$ cat src/rtl/arbitro_puerto_memoria_pkg.sv
// Shared definitions for the memory-port arbiter: state encodings,
// requester ids, arbitration modes and the grant-selection function.
package arbitro_puerto_memoria_pkg;

  // Arbiter FSM states, 2-bit encoding.
  typedef enum logic [1:0] {
    IDLE  = 2'd0,
    ISSUE = 2'd1,
    WAIT  = 2'd2,
    ACK   = 2'd3
  } estado_t;

  // Requester ids; the value doubles as the datapath mux select.
  typedef enum logic {
    REQ_A = 1'b0,
    REQ_B = 1'b1
  } req_id_t;

  // Arbitration modes.
  localparam int MODO_RR   = 0;  // round-robin
  localparam int MODO_FIJO = 1;  // fixed priority, A wins

  // Chooses the winner among the pending requests.
  // With both pending: fixed mode gives A, round-robin gives whoever
  // was not granted last.
  function automatic req_id_t elegir(input logic    req_a,
                                     input logic    req_b,
                                     input req_id_t ultimo,
                                     input logic    modo_fijo);
    req_id_t gana;
    // NOTE: the result gets a default before any branch, so every path
    // through the function assigns it and combinational users infer no latch.
    gana = REQ_A;
    if (req_a && req_b) begin
      if (modo_fijo)             gana = REQ_A;
      else if (ultimo == REQ_A)  gana = REQ_B;
      else                       gana = REQ_A;
    end else if (req_b) begin
      gana = REQ_B;
    end
    return gana;
  endfunction

endpackage

$ cat src/rtl/arbitro_puerto_memoria_if.sv
// Handshake and memory-control signals between the two requesters,
// the arbiter and the datapath muxes in front of the memory.
interface arbitro_puerto_memoria_if;

  logic Req_A;   // request from the pipeline data-memory stage
  logic We_A;    // write qualifier for A
  logic Req_B;   // request from the debug/UART unit
  logic We_B;    // write qualifier for B
  logic Sel;     // datapath mux select (0 = A, 1 = B)
  logic Mem_En;  // one-cycle memory access strobe
  logic Mem_We;  // write enable, meaningful only with Mem_En
  logic Ack_A;   // completion pulse to A
  logic Ack_B;   // completion pulse to B
  logic Busy;    // transaction in flight

  // Requester side: drives requests, observes grant and completion.
  modport master (
    output Req_A, We_A, Req_B, We_B,
    input  Sel, Mem_En, Mem_We, Ack_A, Ack_B, Busy
  );

  // Arbiter side.
  modport slave (
    input  Req_A, We_A, Req_B, We_B,
    output Sel, Mem_En, Mem_We, Ack_A, Ack_B, Busy
  );

endinterface

$ cat src/rtl/arbitro_puerto_memoria_contador_latencia.sv
// 4-bit loadable down-counter with enable and zero flag; times the
// memory latency between the access strobe and the acknowledge.
module contador_latencia (
  input  logic       clk,
  input  logic       rst_n,
  input  logic       carga,  // load valor this cycle
  input  logic       en,     // decrement this cycle
  input  logic [3:0] valor,
  output logic       cero    // count is zero
);

  logic [3:0] cuenta;

  // Load takes precedence over decrement; the count saturates at zero.
  always_ff @(posedge clk or negedge rst_n) begin
    // NOTE: sequential state is updated only with non-blocking (<=)
    // assignments so every register samples pre-edge values.
    if (!rst_n) begin
      cuenta <= 4'd0;
    end else if (carga) begin
      cuenta <= valor;
    end else if (en && (cuenta != 4'd0)) begin
      cuenta <= cuenta - 4'd1;
    end
  end

  assign cero = (cuenta == 4'd0);

endmodule

$ cat src/rtl/arbitro_puerto_memoria.sv
// Arbiter sharing one synchronous memory port between the pipeline
// data-memory stage (A) and the debug/UART unit (B). Drives the Sel of
// the datapath muxes and the memory strobe, sequences the fixed memory
// latency and returns a one-cycle acknowledge to the winner.
module arbitro_puerto_memoria
  import arbitro_puerto_memoria_pkg::*;
#(
  parameter int LAT  = 2,  // read latency Mem_En -> data valid, 1..15
  parameter int MODO = 0   // MODO_RR or MODO_FIJO
) (
  input  logic                      Clk,
  input  logic                      Reset_n,
  arbitro_puerto_memoria_if.slave   bus
);

  // Counter start value: the WAIT phase lasts LAT-1 cycles, and the
  // counter is examined once per WAIT cycle down to zero.
  localparam logic [3:0] CARGA_LAT = (LAT >= 2) ? 4'(LAT - 2) : 4'd0;
  localparam logic       ES_FIJO   = (MODO == MODO_FIJO);

  estado_t estado;
  req_id_t ganador;   // winner of the transaction in flight
  req_id_t ultimo;    // last requester acknowledged
  req_id_t elegido;   // combinational choice among pending requests
  logic    cero;

  logic sel_q, mem_en_q, mem_we_q, ack_a_q, ack_b_q, busy_q;

  assign elegido = elegir(bus.Req_A, bus.Req_B, ultimo, ES_FIJO);

  contador_latencia u_contador (
    .clk   (Clk),
    .rst_n (Reset_n),
    .carga (estado == ISSUE),
    .en    (estado == WAIT),
    .valor (CARGA_LAT),
    .cero  (cero)
  );

  // FSM with outputs registered together with the state, so they are
  // glitch-free and only one requester is ever strobed or acknowledged.
  always_ff @(posedge Clk or negedge Reset_n) begin
    if (!Reset_n) begin
      // NOTE: every register, the registered outputs included, has a
      // reset value so all outputs drop to 0 the moment Reset_n falls.
      estado   <= IDLE;
      ganador  <= REQ_A;
      ultimo   <= REQ_B;
      sel_q    <= 1'b0;
      mem_en_q <= 1'b0;
      mem_we_q <= 1'b0;
      ack_a_q  <= 1'b0;
      ack_b_q  <= 1'b0;
      busy_q   <= 1'b0;
    end else begin
      case (estado)
        IDLE: begin
          if (bus.Req_A || bus.Req_B) begin
            ganador  <= elegido;
            sel_q    <= (elegido == REQ_B);
            mem_en_q <= 1'b1;
            mem_we_q <= (elegido == REQ_B) ? bus.We_B : bus.We_A;
            busy_q   <= 1'b1;
            estado   <= ISSUE;
          end
        end

        ISSUE: begin
          mem_en_q <= 1'b0;
          mem_we_q <= 1'b0;
          if (LAT == 1) begin
            ack_a_q <= (ganador == REQ_A);
            ack_b_q <= (ganador == REQ_B);
            estado  <= ACK;
          end else begin
            estado  <= WAIT;
          end
        end

        WAIT: begin
          if (cero) begin
            ack_a_q <= (ganador == REQ_A);
            ack_b_q <= (ganador == REQ_B);
            estado  <= ACK;
          end
        end

        ACK: begin
          ack_a_q <= 1'b0;
          ack_b_q <= 1'b0;
          busy_q  <= 1'b0;
          ultimo  <= ganador;
          estado  <= IDLE;
        end

        default: estado <= IDLE;
      endcase
    end
  end

  assign bus.Sel    = sel_q;
  assign bus.Mem_En = mem_en_q;
  assign bus.Mem_We = mem_we_q;
  assign bus.Ack_A  = ack_a_q;
  assign bus.Ack_B  = ack_b_q;
  assign bus.Busy   = busy_q;

endmodule

$ cat src/flat_wrapper.sv
// flat-port wrapper written by rule: the top's interface ports become plain ports
module arbitro_puerto_memoria_flat import arbitro_puerto_memoria_pkg::*;
#(
  parameter int LAT  = 2,                                             
  parameter int MODO = 0                          
)
  (Clk, Reset_n, bus_Req_A, bus_We_A, bus_Req_B, bus_We_B, bus_Sel, bus_Mem_En, bus_Mem_We, bus_Ack_A, bus_Ack_B, bus_Busy);
  arbitro_puerto_memoria_if bus_i ();
  input  logic Clk;
  input  logic Reset_n;
  input wire logic [$bits(bus_i.Req_A)-1:0] bus_Req_A;
  input wire logic [$bits(bus_i.We_A)-1:0] bus_We_A;
  input wire logic [$bits(bus_i.Req_B)-1:0] bus_Req_B;
  input wire logic [$bits(bus_i.We_B)-1:0] bus_We_B;
  output wire logic [$bits(bus_i.Sel)-1:0] bus_Sel;
  output wire logic [$bits(bus_i.Mem_En)-1:0] bus_Mem_En;
  output wire logic [$bits(bus_i.Mem_We)-1:0] bus_Mem_We;
  output wire logic [$bits(bus_i.Ack_A)-1:0] bus_Ack_A;
  output wire logic [$bits(bus_i.Ack_B)-1:0] bus_Ack_B;
  output wire logic [$bits(bus_i.Busy)-1:0] bus_Busy;
  assign bus_i.Req_A = bus_Req_A;
  assign bus_i.We_A = bus_We_A;
  assign bus_i.Req_B = bus_Req_B;
  assign bus_i.We_B = bus_We_B;
  assign bus_Sel = bus_i.Sel;
  assign bus_Mem_En = bus_i.Mem_En;
  assign bus_Mem_We = bus_i.Mem_We;
  assign bus_Ack_A = bus_i.Ack_A;
  assign bus_Ack_B = bus_i.Ack_B;
  assign bus_Busy = bus_i.Busy;
  arbitro_puerto_memoria #(.LAT(LAT), .MODO(MODO)) u_core (.Clk(Clk), .Reset_n(Reset_n), .bus(bus_i));
endmodule
$ cat config.mk
export PLATFORM = ihp-sg13g2
export DESIGN_NAME = arbitro_puerto_memoria_flat
export DESIGN_NICKNAME = d
export VERILOG_FILES = /design/src/rtl/arbitro_puerto_memoria_pkg.sv /design/src/rtl/arbitro_puerto_memoria_if.sv /design/src/rtl/arbitro_puerto_memoria_contador_latencia.sv /design/src/rtl/arbitro_puerto_memoria.sv /design/src/flat_wrapper.sv
export SDC_FILE = /design/constraint.sdc
export NUM_CORES = 1
export LEC_CHECK = 0
export ABC_AREA = 1
export BUFFER_PORTS_ARGS = -buffer_cell sg13g2_buf_4
export CAP_MARGIN = 25
export CELL_PAD_IN_SITES_DETAIL_PLACEMENT = 1
export CELL_PAD_IN_SITES_GLOBAL_PLACEMENT = 1
export CORE_AREA = 18 18 81 84
export CTS_BUF_LIST = sg13g2_buf_2 sg13g2_buf_4 sg13g2_buf_8
export DETAILED_ROUTE_END_ITERATION = 16
export DIE_AREA = 0 0 99 102
export GPL_ROUTABILITY_DRIVEN = 0
export PLACE_DENSITY_LB_ADDON = 0.1
export SYNTH_ARGS = -nofsm -noshare
export SYNTH_HDL_FRONTEND = slang
export SYNTH_SLANG_ARGS = --single-unit
export TNS_END_PERCENT = 20
$ cat constraint.sdc
create_clock -name Clk -period 1.4 [get_ports Clk]
set_input_delay 0.21 -clock Clk [delete_from_list [all_inputs] [get_ports Clk]]
set_output_delay 0.21 -clock Clk [all_outputs]
set_load 0.01 [all_outputs]
* Yosys cells after proc, flatten, opt, wreduce, memory -nomap -nowiden
Index checks and enable logic that the tools add are counted.
** Cells by class
- Add/sub/neg operators :: 1
- Multiply operators :: 0
- Divide/modulo/power cells :: 0
- Magnitude comparators :: 0
- Eq/ne operators :: 5
- Shift-type cells :: 0
- Muxes and demuxes :: 18
- Bitwise operators :: 1
- Reduce and logical (&&, ||, !) cells :: 15
** Operators with widths (count)
- 1-bit case mux with 2 select lines :: 5
- 2-bit AND reduction :: 5
- 1-bit two-way mux :: 8
- 4-bit two-way mux :: 2
- 2-bit case mux with 4 select lines :: 1
- 2-bit nonzero test :: 4
- 2-bit == test, second input constant :: 2
- 4-bit zero test :: 1
- 2-bit two-way mux :: 2
- 2-bit by 1-bit != test with 1-bit output, second input constant :: 2
- 4-bit nonzero test :: 1
- 4-bit by 1-bit subtractor with 4-bit output, second input constant :: 1
- 2-bit by 1-bit == test with 1-bit output, second input constant :: 1
- 1-bit logical AND :: 2
- 2-bit zero test :: 1
- 1-bit logical OR :: 1
- 1-bit inverter :: 1
** Storage, ports and cells
- Register bits after elaboration :: 13
- Latch bits :: 0
- RAM bits :: 0
- ROM bits :: 0
- Input bits :: 6
- Output and inout bits :: 6
- Logic and storage cells :: 49
- Memories kept :: 0

* Depth between registers and ports, before layout
Gate-level depths: netlist (run 1).
- Depth after elaboration :: 5
- Mapped depth :: 6
- Gate-level depth less buffers :: 6

* By module
Synthesis (run 1) repeated with hierarchy kept, for this count alone.
** Unflattened totals
- Cells, all modules :: 86
- Area, all modules :: 1224.7 µm²
** By module, submodules not included
- arbitro_puerto_memoria :: instances 1, cells an instance 48, area each 760.2 µm², seq. area each 440.9 µm²
- contador_latencia :: instances 1, cells an instance 38, area each 464.5 µm², seq. area each 196.0 µm²

* Worst setup path after synthesis (run 1)
Ideal clock, no wire load.
- Kind :: register to register
- From :: reg u_core.estado[1]
- To :: reg u_core.u_contador.cuenta[0]
- Setup time :: 118 ps
- Arrival :: 616 ps
- Data required time :: 1282 ps
- Slack :: 665 ps
- Stages on the path, launching flop included :: 5
- Buffers on the path :: 0
- Clock period less this slack :: 735 ps
- Path through :: dfrbpq_1 > nor2b_2 > nand2_2 > nor2_1 > nand2b_1
** Between the ends
- Cells in the longest elaborated chain, start to end :: 3
- Elaborated cells between the ends (all ways) :: 5
- Classes of those cells :: eq/ne (2); mux (1); reduce/logical (2)
** Ends and longest elaborated chain
- start: declaration :: line arbitro_puerto_memoria.sv:21 : estado_t estado;
- start signal: assignment :: line arbitro_puerto_memoria.sv:46 : estado <= IDLE;
- start signal: assignment :: line arbitro_puerto_memoria.sv:64 : estado <= ISSUE;
- start signal: assignment :: line arbitro_puerto_memoria.sv:74 : estado <= ACK;
- 2-bit == test :: line arbitro_puerto_memoria.sv:35 : .en (estado == WAIT),
- 1-bit logical AND :: line arbitro_puerto_memoria_contador_latencia.sv:22 : end else if (en && (cuenta != 4'd0)) begin
- 2-bit nonzero test (no source line)
- end signal: assignment :: line arbitro_puerto_memoria_contador_latencia.sv:21 : cuenta <= valor;
- end signal: assignment :: line arbitro_puerto_memoria_contador_latencia.sv:23 : cuenta <= cuenta - 4'd1;
- end: declaration :: line arbitro_puerto_memoria_contador_latencia.sv:12 : logic [3:0] cuenta;
Several ways; a longest one is shown, not always the timed one.
A chain may end at the register's enable or synchronous reset.

* Worst setup path in the final report (run 1)
Same ends and word-level chain as after synthesis.

==> impl_metrics.json, run 1 <==
{
  "wl_metal4_um": 0,
  "clock_skew_ns": 0.00565,
  "cts_htree_levels": 1,
  "firstDrtPassIters": 3,
  "dieArea_um2": 10100,
  "cp.required_ns": 1.46,
  "syn_to_final_growth_pct": 18.1,
  "cts_root_buf": "buf_2",
  "nets": 91,
  "ctsLongestPathBuffers": 2,
  "path_clk_slew_ns": 0.08,
  "synth_seq_cells": 13,
  "power_leakage_nw": 168,
  "grt_overflow": 0,
  "status": "complete, no violations",
  "crit_path_top_delay_cell": "dfrbpq_1",
  "r2r_setup_slack_ns": 0.52,
  "synth_area_um2": 1100,
  "fin_area_um2": 1300,
  "final_cell_mix": "13 x dfrbpq_1, 12 x nand2_1, 11 x buf_4",
  "drv_fanout": 0,
  "path_cells": "nor2b_2 -> nand2_2 -> nor2_1 -> nand2b_1",
  "coreArea_um2": 4010,
  "cp_data_arrival_time_ns": 0.94,
  "cts_setup_buffers": 0,
  "die_x_um": 99,
  "grt_max_degree": 9,
  "avgSynthCellArea_um2": 16.2,
  "taps": 0,
  "drt_iter0_markers": 31,
  "synth_cell_types": 16,
  "slew_headroom_pct": 90.0,
  "yosysSeqAreaShare_pct": 57.7,
  "start_util_pct": 27.5,
  "cts_made_buffers": 3,
  "dp_cells": 80,
  "critPathMaxStageDelay_ns": 0.26,
  "antenna_found_initial": 0,
  "dp_hpwl_mm": 1.54,
  "critPathMaxFanout": 7,
  "die_h_um": 102,
  "slew_violations": 0,
  "ios": 12,
  "grt_pass1_vias": 525,
  "fin_tns_setup_ns": 0,
  "cp-start-kind": "flop",
  "wl_mm": 1.90,
  "fmax_ghz": 1.14,
  "vias_per_cell": 5.60,
  "rsz0062_at_grt": "false",
  "postRouteAntennaNets": 0,
  "syn-num-nets": 74,
  "drive_gt1_share_pct": 22.6,
  "path_class": "flop to flop",
  "metal2_length_mm": 1.07,
  "crit_path_end_kind": "flop",
  "portBuffers": 11,
  "peakVddDrop_uv": 4820,
  "finalCriticalPeriod_ns": 0.877,
  "final_cell_count_no_fill": 84,
  "grt_pass1_wl_mm": 3.23,
  "power_density_nw_per_um2": 899,
  "setup_violations": 0,
  "clkSinkCount": 13,
  "yosysWarnings": 1,
  "vias": 470,
  "rows": 17,
  "wl_per_cell_um": 22.6,
  "mostFrequentLayoutCell": "dfrbpq_1",
  "timing.final.crit_share_pct": 62.6,
  "place_area_um2": 1270,
  "drc": 0,
  "insertion_delay_ns": 0.17,
  "tightest_slew_ns": 0.251,
  "hold_viol_final": 0,
  "antenna_cells": 0,
  "synth_cells": 68,
  "maxCapViolations": 0,
  "cts_resized": 0,
  "metal3_length_um": 835,
  "hold_path_class": "input port to async pin",
  "tritoncts": "done",
  "grt_use_total_pct": 3.01,
  "ctsHoldBuffers": 0
}
==> sequential cells by signal (all words and copies together) (netlist names) <==
signal and flops:
u_core.u_contador.cuenta 4, u_core.estado 2, u_core.ganador 1, u_core.bus.Ack_A 1, u_core.ultimo 1, u_core.bus.Mem_En 1, u_core.bus.Ack_B 1, u_core.bus.Busy 1
u_core.bus.Mem_We 1
==> per-stage QoR <==
step | util (%) | power, mW | hold slack, ns | setup WS [ns]
after detailed placement | 31.7 | 1.07 | 0.265 | 0.554
after global placement | 31.7 | 1.07 | 0.265 | 0.570
final | 32.5 | 1.17 | 0.243 | 0.523
after floorplan | - | 0.912 | 0.254 | 0.665
after global routing | 32.5 | 1.26 | 0.218 | 0.413
after CTS | 32.5 | 1.19 | 0.238 | 0.507
==> worst max-delay path, delay by kind of cell, from the launching register on <==
kind / cells / cell delay, ns
AND/OR/NAND/NOR: 4 / 0.51
flip-flops: 1 / 0.26
==> metal layers <==
metal / up-vias / GRT usage [%] / part of all wire [%]
Metal5: - / 0 / 0
Metal4: 0 / 0 / 0
Metal3: 0 / 4.76 / 44
Metal2: 210 / 7.57 / 56
Metal1: 260 / - / -
==> power by group <==
part	internal, mW	total (mW)	switching (mW)
combinational	0.167	0.320	0.152
sequential	0.672	0.729	0.0569
clock	0.0453	0.122	0.0770
==> cell usage after synthesis <==
master	count	area, um^2
nor2b_2	2	25.4
nand2b_1	3	27.2
nor2_2	1	10.9
nand2_1	12	87.1
inv_1	9	49.0
dfrbpq_1	13	637
nand4_1	2	21.8
nand3_1	7	63.5
a21oi_1	3	27.2
o21ai_1	4	36.3
a21o_1	1	12.7
nor2_1	5	36.3
xnor2_1	2	29.0
nand2_2	2	21.8
nor3_1	1	9.07
nor2b_1	1	9.07
==> final timing paths <==
| kind | to | from | depth (start not counted) |
|---|---|---|---|
| max | u_core.u_contador.cuenta[0] | u_core.estado[1] | 4 |
| min | u_core.u_contador.cuenta[3] | Reset_n | 1 |
| max reg2reg | u_core.u_contador.cuenta[0] | u_core.estado[1] | 4 |
| min reg2reg | u_core.u_contador.cuenta[3] | u_core.u_contador.cuenta[3] | 2 |
| max in group asynchronous | u_core.u_contador.cuenta[2] | Reset_n | 2 |
| min in group Clk | u_core.bus.Mem_We | bus_We_A | 3 |
==> layout make-up <==
class | count | area, um^2
Fill cell | 297 | 2710
Sequential cell | 13 | 637
Multi-Input combinational cell | 46 | 417
Timing Repair Buffer | 12 | 167
Inverter | 9 | 49.0
Clock buffer | 3 | 27.2
Clock inverter | 1 | 5.44
==> kinds of logic after synthesis <==
group / count (synthesis) / synth area share, %
XOR/XNOR: 2 / 2.63
flip-flops: 13 / 57.7
AND/OR/NAND/NOR: 36 / 28.3
buffers and inverters: 9 / 4.44
AO/OA/AOI/OAI: 8 / 6.91
(Power assumes the default switching activity.)
==> run 2: changes to the inputs <==
Clock period 1.4 ns to 0.8 ns, I/O delays scaled along.
==> impl_metrics.json, run 2 (synthesis gave the netlist of run 1 again) <==
{
  "fin_area_um2": 1400,
  "grt_pass1_wl_mm": 3.32,
  "cts_root_buf": "buf_2",
  "postRouteAntennaNets": 0,
  "metal2_length_mm": 1.16,
  "taps": 0,
  "wl_mm": 2.07,
  "path_clk_slew_ns": 0.08,
  "antenna_found_initial": 0,
  "final_cell_mix": "12 x nand2_1, 11 x buf_4, 10 x inv_1",
  "total_power_mw": 2.13,
  "startpoint": "u_core.u_contador.cuenta[1]",
  "metal3_length_um": 902,
  "use_metal4_pct": 0,
  "busiest_layer": "Metal2",
  "clock_skew_ns": 0.00475,
  "cp-start-kind": "flop",
  "cts_made_buffers": 3,
  "slew_headroom_pct": 93.7,
  "grt_use_total_pct": 3.18,
  "rsz0062_at_grt": "true",
  "maxCapViolations": 0,
  "grt_max_degree": 9,
  "drv_fanout": 0,
  "use_metal2_pct": 7.76,
  "place_area_um2": 1330,
  "setup_violations": 0,
  "drive_gt1_share_pct": 28.4,
  "slew_violations": 0,
  "crit_path_end_kind": "flop",
  "rows": 17,
  "grt_pass1_vias": 554,
  "peakVddDrop_uv": 11900,
  "status": "complete, no violations",
  "gr-usage-metal3_pct": 5.20,
  "mostFrequentLayoutCell": "nand2_1",
  "r2r_start": "u_core.u_contador.cuenta[1]",
  "critPathMaxStageDelay_ns": 0.22,
  "wl_per_cell_um": 21.8,
  "wl_metal4_um": 6,
  "vias": 514,
  "path_class": "flop to flop",
  "grt_overflow": 0,
  "coreArea_um2": 4010,
  "largest_register_ffs": 4,
  "tritoncts": "done",
  "portBuffers": 11,
  "path_common_cell": "nand3_1",
  "start_util_pct": 27.5,
  "nets": 102,
  "firstDrtPassIters": 2,
  "die_h_um": 102,
  "drt_iter0_markers": 21,
  "regMostFlops": "u_core.u_contador.cuenta",
  "finalCriticalPeriod_ns": 0.757,
  "crit_path_top_delay_cell": "dfrbpq_2",
  "ios": 12,
  "ctsLongestPathBuffers": 2,
  "power_density_nw_per_um2": 1530,
  "hold_viol_final": 0,
  "cts_htree_levels": 1,
  "fmax_ghz": 1.32,
  "syn_to_final_growth_pct": 26.6,
  "vias_per_cell": 5.41,
  "clkSinkCount": 13,
  "reg_top3": "u_core.u_contador.cuenta x4, u_core.estado x2",
  "dieArea_um2": 10100,
  "power_leakage_nw": 163,
  "drc": 0,
  "die_x_um": 99,
  "whs_ns": 0.148,
  "hold_path_class": "input port to async pin",
  "cp.required_ns": 0.87,
  "timing.final.crit_share_pct": 94.6,
  "ctsHoldBuffers": 0,
  "critPathMaxFanout": 5,
  "tightest_slew_ns": 0.157,
  "dp_hpwl_mm": 1.59,
  "antenna_cells": 0,
  "path_cells": "nor2_2 -> nand3_1 -> nand2_2 -> nand3_1 -> nand2_1",
  "insertion_delay_ns": 0.18,
  "r2r_setup_slack_ns": 0.04,
  "cp_data_arrival_time_ns": 0.83
}
-- run 2: final cells by class --
cell class	count	area (um^2)
Timing Repair Buffer	23	252
Inverter	9	49.0
Clock buffer	3	27.2
Multi-Input combinational cell	46	417
Sequential cell	13	646
Clock inverter	1	5.44
Fill cell	291	2610
-- run 2: worst paths after layout --
kind / endpoint / cells past startpoint
max: u_core.u_contador.cuenta[2] / 5
min reg2reg: u_core.u_contador.cuenta[3] / 2
min: u_core.u_contador.cuenta[2] / 1
max reg2reg: u_core.u_contador.cuenta[2] / 5
max in group asynchronous: u_core.bus.Mem_We / 2
min in group Clk: u_core.bus.Mem_We / 3
-- run 2: power by group --
part | internal [mW] | switching (mW) | total (mW)
clock | 0.0794 | 0.140 | 0.219
combinational | 0.341 | 0.296 | 0.637
sequential | 1.19 | 0.0926 | 1.28
total | 1.61 | 0.528 | 2.13
-- run 2: stage by stage --
step                      util (%)  instances  setup WS [ns]  setup TNS [ns]
after floorplan                  -         68         0.0653               0
after global placement        33.2         88         0.0316               0
after detailed placement      33.2         88         0.0363               0
after CTS                     34.0         92         0.0154               0
after global routing          34.8         95        -0.0354         -0.0750
final                         34.8         95         0.0432               0
-- run 2: metal layers --
metal,vias to the layer above,share of wire [%]
Metal4,0,0.29
Metal5,-,0
Metal3,2,44
Metal2,229,56
Metal1,283,-
-- run 2: timing repair --
action / in CTS / in global routing
endpoints found under the setup margin: 0 / 7
gates resized for setup: 0 / 6
setup buffers: 0 / 3
-- run 2: critical path: cells and delay by family (launching register included) --
| kind | cells | cell delay, ns |
|---|---|---|
| DFF | 1 | 0.22 |
| and+or+nand+nor | 5 | 0.42 |
==> run 3: changes to the inputs <==
--- a/config.mk
+++ b/config.mk
@@ -18,2 +18,3 @@
 export PLACE_DENSITY_LB_ADDON = 0.1
+export SKIP_LAST_GASP = 1
 export SYNTH_ARGS = -nofsm -noshare
==> constraint.sdc (replaced) <==
create_clock -name Clk -period 0.8 [get_ports Clk]
set_input_delay 0.08 -clock Clk [delete_from_list [all_inputs] [get_ports Clk]]
set_output_delay 0.08 -clock Clk [all_outputs]
set_load 0.01 [all_outputs]
==> impl_metrics.json, run 3 (synthesis gave the netlist of run 1 again) <==
{
  "status": "complete, no violations",
  "cp_data_arrival_time_ns": 0.82,
  "cts_made_buffers": 3,
  "rsz0062_at_grt": "true",
  "path_class": "flop to flop",
  "cp-start-kind": "flop",
  "fin_area_um2": 1390,
  "dp_cells": 88,
  "ios": 12,
  "slew_headroom_pct": 93.8,
  "metal2_length_mm": 1.16,
  "hold_path_class": "input port to async pin",
  "peakVddDrop_uv": 11800,
  "drv_fanout": 0,
  "vias": 515,
  "regMostFlops": "u_core.u_contador.cuenta",
  "power_leakage_nw": 163,
  "wl_per_cell_um": 21.8,
  "metal3_length_um": 906,
  "grt_use_total_pct": 3.18,
  "setup_violations": 0,
  "maxCapViolations": 0,
  "fillCellCount": 290,
  "final_cell_count_no_fill": 95,
  "portBuffers": 11,
  "postRouteAntennaNets": 0,
  "drive_gt1_share_pct": 25.3,
  "p_sw_mw": 0.527,
  "cp.required_ns": 0.87,
  "clock_skew_ns": 0.00472,
  "crit_path_end_kind": "flop",
  "wl_metal4_um": 6,
  "antenna_cells": 0,
  "drt_iter0_markers": 26,
  "p_seq_share_pct": 59.8,
  "tightest_slew_ns": 0.157,
  "ctsHoldBuffers": 0,
  "hold_viol_final": 0,
  "grt_overflow": 0,
  "final_cell_mix": "12 x nand2_1, 11 x buf_4, 11 x dfrbpq_1",
  "cts_htree_levels": 1,
  "combPwrFrac_pct": 29.9,
  "ctsLongestPathBuffers": 2,
  "place_area_um2": 1330,
  "reg_top3": "u_core.u_contador.cuenta x4, u_core.estado x2",
  "rows": 17,
  "wl_mm": 2.07,
  "die_x_um": 99,
  "drc": 0,
  "clkPwrFrac_pct": 10.3,
  "tritoncts": "done",
  "antenna_found_initial": 0,
  "mostFrequentLayoutCell": "nand2_1",
  "vias_per_cell": 5.42,
  "largest_register_ffs": 4,
  "clkSinkCount": 13,
  "taps": 0,
  "critPathMaxFanout": 5,
  "slew_violations": 0,
  "nets": 102,
  "finalCriticalPeriod_ns": 0.752,
  "grt_max_degree": 9,
  "internal_power_mw": 1.60,
  "whs_ns": 0.108,
  "dp_hpwl_mm": 1.59,
  "coreArea_um2": 4010,
  "grt_pass1_vias": 554,
  "fmax_ghz": 1.33,
  "p_sw_share_pct": 24.8,
  "insertion_delay_ns": 0.18,
  "firstDrtPassIters": 2,
  "timing.final.crit_share_pct": 94.0,
  "dieArea_um2": 10100,
  "grt_pass1_wl_mm": 3.32,
  "cts_root_buf": "buf_2",
  "syn_to_final_growth_pct": 26.2,
  "die_h_um": 102,
  "path_clk_slew_ns": 0.08,
  "power_density_nw_per_um2": 1530,
  "start_util_pct": 27.5
}
run 3: cell count changes in the layout (fill, tap and decap cells not counted):
cell      change
dfrbpq_1      +3
dfrbpq_2      -3
run 3: repair_timing:
item | CTS | global route
setup buffers | 0 | 3
endpoints found under the setup margin | 0 | 7
gates resized for setup | 0 | 3
run 3: per-stage QoR:
step	setup WS, ns	util, %	power (mW)	setup TNS, ns
final	0.0477	34.7	2.12	0
after global routing	-0.0365	34.7	2.26	-0.142
after CTS	0.0154	34.0	2.14	0
after detailed placement	0.0363	33.2	1.92	0
after global placement	0.0316	33.2	1.92	0
after floorplan	0.0653	-	1.60	0
run 3: worst max-delay path, cell delays in order, from the launching register on:
cell	delay [ns]
dfrbpq_2	0.22
nor2_2	0.07
nand3_1	0.12
nand2_2	0.09
nand3_1	0.09
nand2_1	0.04
run 3: cell type report:
| class | instances | area [um^2] | share of cell area [%] |
|---|---|---|---|
| clock buffers | 3 | 27.2 | 1.96 |
| inverters | 9 | 49.0 | 3.52 |
| flip-flops and latches | 13 | 640 | 46.0 |
| multi-input cells | 46 | 417 | 30.0 |
| clock inverters | 1 | 5.44 | 0.391 |
| repair buffers | 23 | 252 | 18.1 |
run 3: power groups by stage:
stage                     Sequential, mW  Combinational [mW]  Clock [mW]
after global routing                1.28               0.718       0.259
after global placement              1.29               0.632           0
after detailed placement            1.29               0.631           0
final                               1.27               0.635       0.219
after floorplan                     1.30               0.293           0
after CTS                           1.27               0.631       0.234
run 3: metal layers:
metal | part of all wire (%) | track usage [%] | up-vias
Metal3 | 44 | 5.20 | 2
Metal2 | 56 | 7.76 | 230
Metal4 | 0.29 | 0 | 0
Metal5 | 0 | 0 | -
Metal1 | - | - | 283
run 3: worst paths after layout:
| kind | start | endpoint | slack, ns | cells after the start |
|---|---|---|---|---|
| max | u_core.u_contador.cuenta[1] | u_core.u_contador.cuenta[2] | 0.05 | 5 |
| min | Reset_n | u_core.bus.Ack_A | 0.11 | 1 |
| max reg2reg | u_core.u_contador.cuenta[1] | u_core.u_contador.cuenta[2] | 0.05 | 5 |
| min reg2reg | u_core.u_contador.cuenta[3] | u_core.u_contador.cuenta[3] | 0.30 | 2 |
| max in group asynchronous | Reset_n | u_core.bus.Mem_We | 0.51 | 2 |
| min in group Clk | bus_We_A | u_core.bus.Mem_We | 0.11 | 3 |
